## config.mk

```make
export PLATFORM = asap7
export DESIGN_NAME = ps2_key_tracker
export DESIGN_NICKNAME = d
export VERILOG_FILES = /design/src/rtl/ps2_key_tracker.sv
export SDC_FILE = /design/constraint.sdc
export NUM_CORES = 1
export LEC_CHECK = 0
export CORE_MARGIN = 2
export CORE_UTILIZATION = 65
export CORNER = TC
export CTS_CLUSTER_DIAMETER = 10
export DETAILED_ROUTE_END_ITERATION = 7
export DONT_BUFFER_PORTS = 1
export GPL_ROUTABILITY_DRIVEN = 1
export PLACE_DENSITY_LB_ADDON = 0.1
export SYNTH_ARGS = -nofsm -noshare
export SYNTH_HDL_FRONTEND = slang
export SYNTH_SLANG_ARGS = --single-unit
export TNS_END_PERCENT = 50
```

## constraint.sdc

```tcl
# times in ps, capacitances in fF
create_clock -name CLOCK_50 -period 860 [get_ports CLOCK_50]
set_clock_uncertainty 5 [all_clocks]
set_input_delay 172 -clock CLOCK_50 [delete_from_list [all_inputs] [get_ports CLOCK_50]]
set_output_delay 172 -clock CLOCK_50 [all_outputs]
set_load 5 [all_outputs]
```

## src/rtl/ps2_key_tracker.sv

```systemverilog
// PS/2 Set-2 scan-code sequencer: decodes make/break/E0/E1 sequences into
// per-player held-key bitmaps, attack edge pulses and one-cycle key events.
//
// state     | meaning
// ----------+----------------------------------------------------------
// S_IDLE    | waiting for the first byte of a sequence
// S_BRK     | F0 seen, next byte completes a break code
// S_EXT     | E0 seen, next byte completes an extended make (or F0)
// S_EXT_BRK | E0 F0 seen, next byte completes an extended break
// S_PAUSE   | E1 seen, swallowing the rest of the Pause sequence
module ps2_key_tracker #(
    parameter int TIMEOUT_CYCLES = 2_500_000
) (
    input  logic       CLOCK_50,
    input  logic       reset,
    input  logic [7:0] received_data,
    input  logic       received_data_en,
    input  logic       flush,
    output logic [4:0] p1_keys,
    output logic [4:0] p2_keys,
    output logic       p1_attack_pulse,
    output logic       p2_attack_pulse,
    output logic       key_event,
    output logic [7:0] event_code,
    output logic       event_release,
    output logic       event_extended,
    output logic       seq_timeout
);

    localparam int CW = (TIMEOUT_CYCLES > 2) ? $clog2(TIMEOUT_CYCLES) : 1;
    localparam logic [CW-1:0] TMO_LAST = CW'(TIMEOUT_CYCLES - 1);

    typedef enum logic [2:0] {S_IDLE, S_BRK, S_EXT, S_EXT_BRK, S_PAUSE} state_t;

    state_t        state_q, state_d;
    logic [2:0]    skip_q, skip_d;
    logic [CW-1:0] tmo_q;
    logic [4:0]    p1_keys_q, p1_keys_d;
    logic [4:0]    p2_keys_q, p2_keys_d;
    logic          p1_pulse_q, p2_pulse_q;
    logic          key_event_q, seq_timeout_q;
    logic [7:0]    event_code_q;
    logic          event_release_q, event_extended_q;
    logic          is_prefix, done, rel, ext;

    assign is_prefix = (received_data == 8'hE0) || (received_data == 8'hF0) ||
                       (received_data == 8'hE1);

    always_comb begin
        state_d = state_q;
        skip_d  = skip_q;
        done    = 1'b0;
        rel     = 1'b0;
        ext     = 1'b0;
        if (received_data_en) begin
            if (state_q == S_PAUSE) begin
                skip_d = skip_q - 3'd1;
                if (skip_q == 3'd1) state_d = S_IDLE;
            end else if (state_q == S_EXT && received_data == 8'hF0) begin
                state_d = S_EXT_BRK;
            end else if (state_q == S_IDLE || is_prefix) begin
                // A stray prefix drops the pending sequence and restarts from idle.
                state_d = S_IDLE;
                case (received_data)
                    8'hE0: state_d = S_EXT;
                    8'hF0: state_d = S_BRK;
                    8'hE1: begin
                        state_d = S_PAUSE;
                        skip_d  = 3'd7;
                    end
                    8'hAA, 8'hFA, 8'hFE, 8'hEE, 8'h00, 8'hFF: ;
                    default: done = 1'b1;
                endcase
            end else begin
                done    = 1'b1;
                rel     = (state_q == S_BRK) || (state_q == S_EXT_BRK);
                ext     = (state_q == S_EXT) || (state_q == S_EXT_BRK);
                state_d = S_IDLE;
            end
        end
    end

    always_comb begin
        p1_keys_d = p1_keys_q;
        p2_keys_d = p2_keys_q;
        if (done) begin
            if (!ext) begin
                case (received_data)
                    8'h1D:   p1_keys_d[0] = !rel;
                    8'h1C:   p1_keys_d[1] = !rel;
                    8'h1B:   p1_keys_d[2] = !rel;
                    8'h23:   p1_keys_d[3] = !rel;
                    8'h29:   p1_keys_d[4] = !rel;
                    default: ;
                endcase
            end else begin
                case (received_data)
                    8'h75:   p2_keys_d[0] = !rel;
                    8'h6B:   p2_keys_d[1] = !rel;
                    8'h72:   p2_keys_d[2] = !rel;
                    8'h74:   p2_keys_d[3] = !rel;
                    default: ;
                endcase
            end
            if (received_data == 8'h5A) p2_keys_d[4] = !rel;
        end
    end

    always_ff @(posedge CLOCK_50 or posedge reset) begin
        if (reset) begin
            state_q          <= S_IDLE;
            skip_q           <= 3'd0;
            tmo_q            <= '0;
            p1_keys_q        <= 5'd0;
            p2_keys_q        <= 5'd0;
            p1_pulse_q       <= 1'b0;
            p2_pulse_q       <= 1'b0;
            key_event_q      <= 1'b0;
            seq_timeout_q    <= 1'b0;
            event_code_q     <= 8'd0;
            event_release_q  <= 1'b0;
            event_extended_q <= 1'b0;
        end else if (flush) begin
            state_q       <= S_IDLE;
            skip_q        <= 3'd0;
            tmo_q         <= '0;
            p1_keys_q     <= 5'd0;
            p2_keys_q     <= 5'd0;
            p1_pulse_q    <= 1'b0;
            p2_pulse_q    <= 1'b0;
            key_event_q   <= 1'b0;
            seq_timeout_q <= 1'b0;
        end else begin
            seq_timeout_q <= 1'b0;
            key_event_q   <= done;
            p1_keys_q     <= p1_keys_d;
            p2_keys_q     <= p2_keys_d;
            p1_pulse_q    <= p1_keys_d[4] & ~p1_keys_q[4];
            p2_pulse_q    <= p2_keys_d[4] & ~p2_keys_q[4];
            if (received_data_en) begin
                state_q <= state_d;
                skip_q  <= skip_d;
                tmo_q   <= '0;
            end else if (state_q != S_IDLE) begin
                if (tmo_q == TMO_LAST) begin
                    state_q       <= S_IDLE;
                    skip_q        <= 3'd0;
                    tmo_q         <= '0;
                    seq_timeout_q <= 1'b1;
                end else begin
                    tmo_q <= tmo_q + 1'b1;
                end
            end else begin
                tmo_q <= '0;
            end
            if (done) begin
                event_code_q     <= received_data;
                event_release_q  <= rel;
                event_extended_q <= ext;
            end
        end
    end

    assign p1_keys         = p1_keys_q;
    assign p2_keys         = p2_keys_q;
    assign p1_attack_pulse = p1_pulse_q;
    assign p2_attack_pulse = p2_pulse_q;
    assign key_event       = key_event_q;
    assign event_code      = event_code_q;
    assign event_release   = event_release_q;
    assign event_extended  = event_extended_q;
    assign seq_timeout     = seq_timeout_q;

endmodule

```

Word level (Yosys, flattened, before mapping). Index checks and enable logic that the tools add are counted.

Bits in writable memories: 0. Input port bits: 12. Memory bits (read-only): 0. Output and inout bits: 24. Word-level logic and storage cells: 145. Bits in registers: 52. Bits in latches: 0. Memories kept: 0.

Shift-type cells: 0. Bitwise operators: 5. Eq/ne operators: 29. Order comparisons: 0. Multipliers: 0. Reductions and logical operators: 34. Div/mod/pow operators: 0. Muxes and demuxes: 55. Add/sub/neg operators: 2.

Operators by type and width (count): two-way mux 22 bit (4); equality test 8 bit, second input constant (8); two-way mux 3 bit (14); equality test 8 x 7 -> 1 bit, second input constant (5); two-way mux 1 bit (30); AND reduction 3 bit (9); two-way mux 5 bit (5); equality test 8 x 5 -> 1 bit, second input constant (3); adder 22 x 1 -> 22 bit, second input constant (1); equality test 22 bit, second input constant (1); nonzero test 2 bit (10); equality test 8 x 6 -> 1 bit, second input constant (2); one-hot mux 3 bit (3 select lines) (1); nonzero test 3 bit (3); OR reduction 9 bit (1); logical NOT 8 bit (1); inequality test 4 x 1 -> 1 bit, second input constant (2); equality test 3 x 1 -> 1 bit, second input constant (2); equality test 3 x 2 -> 1 bit, second input constant (2); logical OR 1 bit (5); AND reduction 5 bit (1); two-way mux 4 bit (1); inequality test 4 x 3 -> 1 bit, second input constant (1); inequality test 4 bit, second input constant (1); other kinds (9) (12).

Longest topological paths before layout. Gate-level depths: netlist of run 1.

Depth after elaboration: 14. Mapped depth: 8. Depth with buffers taken out: 6.

Worst setup path after synthesis of run 1. No wires, ideal clock.

Path type: input port to flip-flop. Start point: in received_data[4]. End point: reg event_release_q (netlist: event_release). Setup slack: 429.0 ps. Buffers on the path: 2. Data required time: 827.4 ps. Arrival: 398.5 ps. Library setup time: 27.6 ps. Cell stages on the path: 8. Cell sequence: BUFx2 -> INVx1 -> AND4x1 -> AO32x1 -> OR3x1 -> BUFx2 -> NOR2x1 -> AOI21x1.

Longest elaborated chain between the ends: 9. Elaborated cells on any way between the ends: 24. Those cells by class: eq/ne (8); mux (9); reduce/logical (7).

Ends and longest elaborated chain: start: declaration (RTL line 16) `input logic [7:0] received_data,`; branches (longest 9 deep; another with OR reduction 9 bit); end signal: assignment (RTL line 158) `event_release_q <= rel;`; end: declaration (RTL line 43) `logic event_release_q, event_extended_q;`.

Several ways; the timed one is not identified. A chain may end at the register's enable or synchronous reset.

Final worst setup path of run 1.
Start point: reg state_q[2]. End point: reg event_release_q (netlist: event_release).

Longest elaborated chain between the ends: 7. Elaborated cells on any way between the ends: 17. Those cells by class: eq/ne (4); mux (8); reduce/logical (5).

Ends and longest elaborated chain: start: declaration (RTL line 35) `state_t state_q, state_d;`; start signal: assignment (RTL line 141) `state_q <= state_d;`; logical NOT 3 bit (RTL line 61) `end else if (state_q == S_IDLE || is_prefix) begin`; logical OR 1 bit (RTL line 61); two-way mux 1 bit (RTL line 61); two-way mux 1 bit (RTL line 59) `end else if (state_q == S_EXT && received_data == 8'hF0) begin`; two-way mux 1 bit (RTL line 56) `if (state_q == S_PAUSE) begin`; two-way mux 1 bit (RTL line 55) `if (received_data_en) begin`; AND reduction 2 bit (no line).

Several ways; a longest one is shown, not always the timed one.

==> impl_metrics.toml, run 1 <==
[timing]
tightestPinTransition_ps = 216
fmax_mhz = 2350
min_period_ps = 426
slew_headroom_pct = 32.4
setup_tns_ps = 0
final_max_slew_viol_count = 0
setup_viol = 0
hold_slack_ps = 52.7
rsz0062_at_grt = "no"
hold_violations = 0
post-route-period-util_pct = 49.5

[cts]
cts_max_level = 2
cts_setup_buffers = 0
cts-resized-gates = 0
clk_latency_ps = 60
cts_sinks = 52
ctsHoldBuffers = 0
cts_made_buffers = 5
clockBufferDepth = 2
tritoncts = "built"
cts.clk_slew.worst_paths_ps = 50
cts-root-buf = "BUFx2"

[global_routing]
grt_max_degree = 53
grtUsagem2_pct = 12.7
track_usage_pct = 6.32
grt_pass1_wl_mm = 1.26
grt_pass1_vias = 2652
grt-busiest-layer = "M3"
use_m4_pct = 2.32
grt_overflow = 0
grt_use_m3_pct = 13.9

[critical_path]
path_cells = "AND3x1, AND4x1, AO32x1, OR3x1, NOR2x1, AOI21x1"
critPathMaxFanout = 21
crit-reg2reg-launch = "state_q[2]$_DFFE_PP0P_"
timing.rr.end = "event_release$_DFFE_PP0P_"
critPathKind = "reg -> reg"
r2r_slack_ps = 434
critPathRequiredTime_ps = 895
worst_path_largest_cell_delay_ps = 95
crit_arrival_ps = 461
reg2regPathDepth = 6
critPathSlowestCell = "DFFASRHQNx1"
critPathLaunchType = "flop"
endpoint_kind = "flop"

[route]
ant_nets = 0
dr_wl_m3_um = 414
viasPerCell = 6.99
route.detailed.drc = 0
drt-m2-wl_um = 254
route.vias.total = 2923
wire_per_inst_um = 1.86
drt_iter0_markers = 129
drt_pass1_iterations = 2
wl_um = 779
wl_m4_um = 86

[power]
power_uw = 99.4
irDropWorstVdd_mv = 0.700
leakage_uw = 0.0291
power.density_nw_per_um2 = 2120

[synth]
postSynthAreaPerCell_um2 = 0.138
synthCells = 314
synth-seq-cells = 52
yosys_warnings = 1
ys_seq_area_share_pct = 45.6
synth.distinct_cells = 28
netlist_area_um2 = 43.3

[placement]
dpl-instance-area_um2 = 46.3
io_buffers = 0
dp_hpwl_um = 600
place_congestion = 0.551

[run]
max_cap_violations = 0

[finish]
layout_common_cells = "DFFASRHQNx1, TIEHIx1, INVx1, NAND2x1, AND3x1"
syn_to_final_growth_pct = 8.36
num_antenna_cells = 0
fillers = 331
regArea_um2 = 19.7
nets = 371
stdcell_area_um2 = 46.9
multi_input_area_um2 = 20.5
drive_gt1_share_pct = 16.1

[die]
coreArea_um2 = 63.4
die_area_um2 = 148
initial_core_util_pct = 68.2
io_pins = 36
die_h_um = 12.2
num_rows = 29
chipWidth_um = 12.2

[worst_hold_path]
hold_class = "reg -> reg"
min_path_cells = 1
hp-start = "event_release$_DFFE_PP0P_"
hold_end = "event_release$_DFFE_PP0P_"

[status]
status = "completed"
==> power breakdown <==
group          switching (uW)  internal, uW  total (uW)
clock network            23.7          8.50        32.2
registers                2.13          46.8        48.9
logic                    12.9          5.40        18.3
==> routing by layer <==
layer / share of wire, % / up-vias
M1: - / 1104
M2: 33 / 1599
M3: 53 / 195
M4: 11 / 25
M5: 3.1 / 0
M6: 0 / 0
M7: 0 / -
==> state kept, by name (all words and copies together) (netlist names) <==
| signal | cells |
|---|---|
| p1_keys | 5 |
| seq_timeout | 1 |
| p1_attack_pulse | 1 |
| tmo_q | 22 |
| event_extended | 1 |
| event_code | 8 |
| skip_q | 3 |
| state_q | 3 |
| event_release | 1 |
| key_event | 1 |
| p2_keys | 5 |
| p2_attack_pulse | 1 |
==> kinds of logic after synthesis <==
family | Yosys count | share of synthesized area (%)
AO/OA/AOI/OAI | 49 | 13.3
XOR/XNOR | 4 | 1.48
buffers and inverters | 60 | 6.94
flip-flops | 52 | 45.6
other | 1 | 0.101
AND/OR/NAND/NOR | 148 | 32.6
==> critical path: cells and delay by family, from the launching register on <==
family | cells | cell delay [ps]
AO/OA/AOI/OAI | 2 | 54
flip-flops | 1 | 95
AND/OR/NAND/NOR | 4 | 247
==> final cells by class <==
type | count | area share (%)
multi-input combinational | 201 | 43.8
sequential | 52 | 42.0
tie | 52 | 4.85
inverter | 47 | 4.42
tap | 58 | 3.61
clock buffer | 6 | 0.933
clock inverter | 2 | 0.404
==> stage by stage <==
| step | std cells | setup slack (ps) | util, % |
|---|---|---|---|
| after detailed placement | 410 | 391 | 72.9 |
| after CTS | 418 | 439 | 73.9 |
| after floorplan | 365 | 429 | - |
| final | 418 | 434 | 73.9 |
| after global placement | 410 | 398 | 72.9 |
| after global routing | 418 | 422 | 73.9 |
==> cells in the mapped netlist, drive strengths merged <==
cell,count,share of area (%)
AO21,12,2.4
OR2,10,2.0
NAND2,26,5.3
OAI21,5,1.3
OA211,3,0.81
AO221,1,0.34
BUF,13,2.2
NOR2,14,2.8
AO22,1,0.30
OR4,3,0.71
NOR3,4,1.5
DFFASRHQN,52,46
INV,47,4.8
XOR2,4,1.5
AND5,9,2.4
NAND3,3,1.1
OA21,11,2.6
AND3,26,5.3
AND4,13,3.1
OR5,2,0.54
TIEHI,1,0.10
AO32,3,0.81
AND2,21,4.5
AOI21,3,0.81
OR3,17,3.4
AOI22,3,1.0
AOI211,7,2.8
==> how the worst max path moves through the flow <==
stage	startpoint	cells past startpoint	endpoint	slack, ps
2_1_floorplan	received_data[4]	8	event_release$_DFFE_PP0P_	429
3_3_place_gp	received_data[4]	6	event_release$_DFFE_PP0P_	398
3_5_place_dp	received_data[0]	6	event_release$_DFFE_PP0P_	391
4_1_cts	state_q[2]$_DFFE_PP0P_	6	event_release$_DFFE_PP0P_	439
5_1_grt	state_q[2]$_DFFE_PP0P_	6	event_release$_DFFE_PP0P_	422
6_report	state_q[2]$_DFFE_PP0P_	6	event_release$_DFFE_PP0P_	434
(Power assumes the default switching activity.)
==> run 2: changes to the inputs <==
--- a/config.mk
+++ b/config.mk
@@ -6,7 +6,7 @@
 export NUM_CORES = 1
 export LEC_CHECK = 0
 export CORE_MARGIN = 2
-export CORE_UTILIZATION = 65
+export CORE_UTILIZATION = 63
 export CORNER = TC
 export CTS_CLUSTER_DIAMETER = 10
 export DETAILED_ROUTE_END_ITERATION = 7
==> constraint.sdc (replaced) <==
# times in ps, capacitances in fF
create_clock -name CLOCK_50 -period 410 [get_ports CLOCK_50]
set_clock_uncertainty 5 [all_clocks]
set_input_delay 82 -clock CLOCK_50 [delete_from_list [all_inputs] [get_ports CLOCK_50]]
set_output_delay 82 -clock CLOCK_50 [all_outputs]
set_load 5 [all_outputs]
==> run 2 against run 1 <==
Sequential power is 110% higher. Non-clock buffer count is 5 higher. Routed wire length is 2.1% higher. Count of clock-buffer cells in the layout is 1 lower. Flip-flop and latch count stayed put. First-iteration DRC count is 14% lower. Worst setup slack worse by 400 ps.
==> impl_metrics.toml, run 2 (synthesis results as in run 1) <==
[status]
status = "completed"

[global_routing]
grt_pass1_wl_mm = 1.27
grt_pass1_vias = 2668
track_usage_pct = 6.37
grt_overflow = 0
grt_max_degree = 53

[run]
max_cap_violations = 0

[timing]
setup_tns_ps = 0
setup_viol = 0
final_max_slew_viol_count = 0
fin_ws_ps = 33.3
min_period_ps = 377
rsz0062_at_grt = "no"
post-route-period-util_pct = 91.9
tightestPinTransition_ps = 225
fmax_mhz = 2650
hold_violations = 0
slew_headroom_pct = 29.6

[critical_path]
reg2regPathDepth = 6
critPathLaunchType = "flop"
critPathRequiredTime_ps = 451
endpoint_kind = "flop"
startpoint = "tmo_q[0]$_DFF_PP0_"
critPathKind = "reg -> reg"
crit_arrival_ps = 417
r2r_slack_ps = 33
crit-reg2reg-launch = "tmo_q[0]$_DFF_PP0_"
timing.rr.end = "tmo_q[19]$_DFF_PP0_"
critPathMaxFanout = 6

[power]
irDropWorstVdd_mv = 1.82
leakage_uw = 0.0301
power_uw = 209
power.density_nw_per_um2 = 4410

[finish]
nets = 376
num_antenna_cells = 0
stdcell_area_um2 = 47.4
drive_gt1_share_pct = 17.3
regArea_um2 = 19.7
largest_reg_flops = 22
syn_to_final_growth_pct = 9.54
multi_input_area_um2 = 20.5
regMostFlops = "tmo_q"
fillers = 364
layout_common_cells = "DFFASRHQNx1, TIEHIx1, INVx1, NAND2x1, AND3x1"

[cts]
cts_max_level = 2
cts_sinks = 52
cts.clk_slew.worst_paths_ps = 51
cts-root-buf = "BUFx2"
ctsHoldBuffers = 0
cts-resized-gates = 0
clockBufferDepth = 2
tritoncts = "built"
cts_setup_buffers = 0
clk_latency_ps = 60
cts_made_buffers = 5

[worst_hold_path]
hold_end = "event_code[6]$_DFFE_PP0P_"
hold_class = "in -> reg"
hp-start = "received_data[6]"
min_path_cells = 1

[die]
die_h_um = 12.3
coreArea_um2 = 66.5
die_area_um2 = 151
initial_core_util_pct = 65.1
chipWidth_um = 12.3
num_rows = 30
io_pins = 36

[route]
wire_per_inst_um = 1.87
drt_iter0_markers = 111
route.detailed.drc = 0
dr_wl_m3_um = 431
drt_pass1_iterations = 4
viasPerCell = 7.00
drt-m2-wl_um = 265
route.vias.total = 2975
ant_nets = 0
wl_um = 795
wl_m4_um = 74

[placement]
dpl_worst_slack_ps = 43.4
dp_hpwl_um = 616
dpl-instance-area_um2 = 46.8
io_buffers = 0
place_congestion = 0.563
==> run 2: cell type report <==
type | instances | area share (%)
multi-input combinational | 201 | 43.3
sequential | 52 | 41.6
tie | 52 | 4.80
inverter | 47 | 4.37
tap | 60 | 3.69
timing repair buffer | 5 | 0.923
clock buffer | 5 | 0.769
clock inverter | 3 | 0.584
==> run 2: critical path, stage by stage (launching register included) <==
cell         delay (ps)
DFFASRHQNx1          84
OR5x1                53
OR5x1                63
OR4x1                62
OR3x1                40
XOR2x2               37
AND2x4               18
==> run 2: how the worst max path moves through the flow <==
stage / end / slack, ps / cells past startpoint
floorplan: tmo_q[19]$_DFF_PP0_ / 41 / 6
global placement: tmo_q[19]$_DFF_PP0_ / 45 / 6
detailed placement: tmo_q[19]$_DFF_PP0_ / 43 / 6
CTS: tmo_q[19]$_DFF_PP0_ / 34 / 6
global route: tmo_q[19]$_DFF_PP0_ / 26 / 6
finish: tmo_q[19]$_DFF_PP0_ / 33 / 6
==> run 2: per-stage QoR <==
step	util (%)	instances	hold WS, ps
2_1_floorplan	-	365	51.5
3_3_place_gp	70.3	417	53.5
3_5_place_dp	70.3	417	54.3
4_1_cts	71.3	425	12.6
5_1_grt	71.3	425	8.44
6_report	71.3	425	11.8
==> run 2: metal layers <==
| layer | share of wire [%] | track usage (%) | up-vias |
|---|---|---|---|
| M2 | 33 | 12.9 | 1654 |
| M1 | - | - | 1114 |
| M7 | 0 | 0 | - |
| M5 | 3.0 | 1.82 | 0 |
| M6 | 0 | 0 | 0 |
| M4 | 9.3 | 1.88 | 28 |
| M3 | 54 | 14.2 | 179 |
==> run 2: where the power goes <==
group / switching [uW] / internal (uW)
Clock: 51.0 / 16.7
Sequential: 4.34 / 98.1
Combinational: 27.2 / 11.6
==> run 3: changes to the inputs <==
--- a/config.mk
+++ b/config.mk
@@ -13,6 +13,7 @@
 export DONT_BUFFER_PORTS = 1
 export GPL_ROUTABILITY_DRIVEN = 1
 export PLACE_DENSITY_LB_ADDON = 0.1
+export RECOVER_POWER = 100
 export SYNTH_ARGS = -nofsm -noshare
 export SYNTH_HDL_FRONTEND = slang
 export SYNTH_SLANG_ARGS = --single-unit
==> run 3 against run 2 <==
The run now ends with max-slew violations unresolved. Die area unchanged. Flip-flop and latch count unchanged. Worst setup slack improved by 1.6 ps. Fmax is 0.44% higher. Non-clock buffer count stayed put. First-iteration DRC count down 6.3%. Total power hardly changed. Clock power about the same. Count of clock-buffer cells in the layout is the same. Worst hold slack is essentially flat. Sequential share of layout area rose by 0.064 points. Combinational power is essentially flat. Critical path type unchanged.
==> impl_metrics.toml, run 3 (synthesis results as in run 1) <==
[status]
status = "finished with violations"
failed_checks = "max-slew violations"

[critical_path]
critPathSlowestCell = "DFFASRHQNx1"
critPathRequiredTime_ps = 451
startpoint = "tmo_q[0]$_DFF_PP0_"
cp_common_cell = "OR5x1"
r2r_slack_ps = 35
endpoint_kind = "flop"
timing.rr.end = "tmo_q[19]$_DFF_PP0_"
crit-reg2reg-launch = "tmo_q[0]$_DFF_PP0_"
crit_arrival_ps = 416
reg2regPathDepth = 6
critPathLaunchType = "flop"
worst_path_largest_cell_delay_ps = 84
critPathMaxFanout = 6
critPathKind = "reg -> reg"
path_cells = "OR5x1, OR5x1, OR4x1, OR3x1, XOR2x2, AND2x4"

[route]
drt-m2-wl_um = 265
viasPerCell = 6.99
wire_per_inst_um = 1.87
drt_iter0_markers = 104
wl_um = 795
drt_pass1_iterations = 4
route.detailed.drc = 0
ant_nets = 0
route.vias.total = 2970
dr_wl_m3_um = 431
wl_m4_um = 73

[die]
chipWidth_um = 12.3
coreArea_um2 = 66.5
num_rows = 30
initial_core_util_pct = 65.1
io_pins = 36
die_area_um2 = 151
die_h_um = 12.3

[placement]
dp_hpwl_um = 616
dpl-instance-area_um2 = 46.8
io_buffers = 0
place_congestion = 0.563
place_inst = 417

[run]
max_cap_violations = 0

[worst_hold_path]
hold_end = "event_code[6]$_DFFE_PP0P_"
hp-start = "received_data[6]"
hold_class = "in -> reg"
min_path_cells = 1

[cts]
cts_sinks = 52
cts_made_buffers = 5
tritoncts = "built"
cts.clk_slew.worst_paths_ps = 51
clockBufferDepth = 2
ctsHoldBuffers = 0
cts_setup_buffers = 0
clk_latency_ps = 60
cts-root-buf = "BUFx2"
cts_max_level = 2
cts-resized-gates = 0

[power]
power_uw = 209
p_clk_share_pct = 32.4
p_int_uw = 126
combPwrFrac_pct = 18.5
swShare_pct = 39.5
leakage_uw = 0.0298
power.density_nw_per_um2 = 4410
pwr-share-seq_pct = 49.1
irDropWorstVdd_mv = 1.82
switchingPower_uw = 82.5

[finish]
layout_common_cells = "DFFASRHQNx1, TIEHIx1, INVx1, NAND2x1, AND3x1"
stdcell_area_um2 = 47.3
drive_gt1_share_pct = 17.0
syn_to_final_growth_pct = 9.37
nets = 376
stdcell_count = 425
largest_reg_flops = 22
num_antenna_cells = 0
regMostFlops = "tmo_q"

[timing]
rsz0062_at_grt = "no"
hold_violations = 0
post-route-period-util_pct = 91.5
setup_tns_ps = 0
tightestPinTransition_ps = 436
fmax_mhz = 2670
min_period_ps = 375
slew_headroom_pct = -36.2
final_max_slew_viol_count = 53
setup_viol = 0

[global_routing]
track_usage_pct = 6.37
grt_overflow = 0
grt_pass1_wl_mm = 1.27
use_m4_pct = 1.88
grtUsagem2_pct = 12.9
grt_max_degree = 53
grt_use_m3_pct = 14.2
grt_pass1_vias = 2668
grt-busiest-layer = "M3"
[run 3: power groups by stage]
stage	combinational (uW)	clock [uW]	sequential (uW)
CTS	38.8	67.8	102
floorplan	39.4	0	106
detailed placement	38.8	0	106
global route	40.6	72.4	103
finish	38.7	67.6	102
global placement	38.3	0	106
[run 3: how the worst max path moves through the flow]
stage | endpoint | slack (ps) | cells past startpoint
final | tmo_q[19]$_DFF_PP0_ | 35 | 6
after floorplan | tmo_q[19]$_DFF_PP0_ | 41 | 6
after global routing | tmo_q[19]$_DFF_PP0_ | 27 | 6
after CTS | tmo_q[19]$_DFF_PP0_ | 34 | 6
after detailed placement | tmo_q[19]$_DFF_PP0_ | 43 | 6
after global placement | tmo_q[19]$_DFF_PP0_ | 45 | 6
[run 3: metal layers]
| metal | part of all wire (%) | up-vias |
|---|---|---|
| M1 | - | 1114 |
| M2 | 33 | 1651 |
| M3 | 54 | 177 |
| M4 | 9.2 | 28 |
| M5 | 3.0 | 0 |
| M6 | 0 | 0 |
| M7 | 0 | - |
[run 3: area by class of cell]
| type | instances | area, um^2 |
|---|---|---|
| Multi-Input combinational cell | 201 | 20.5 |
| Sequential cell | 52 | 19.7 |
| Clock inverter | 3 | 0.277 |
| Fill cell | 361 | 19.2 |
| Tie cell | 52 | 2.27 |
| Clock buffer | 5 | 0.365 |
| Inverter | 47 | 2.06 |
| Timing Repair Buffer | 5 | 0.379 |
| Tap cell | 60 | 1.75 |
[run 3: through the flow]
step	worst slack (ps)	util [%]	hold slack (ps)
finish	34.9	71.2	11.9
global route	27.0	71.2	8.44
CTS	34.2	71.3	12.6
detailed placement	43.4	70.3	54.3
global placement	45.5	70.3	53.5
floorplan	40.8	-	51.5
[run 3: critical path, delay by kind of cell, from the launching register on]
family | cells | cell delay (ps)
simple gates | 5 | 234
xor+xnor | 1 | 37
flops | 1 | 84
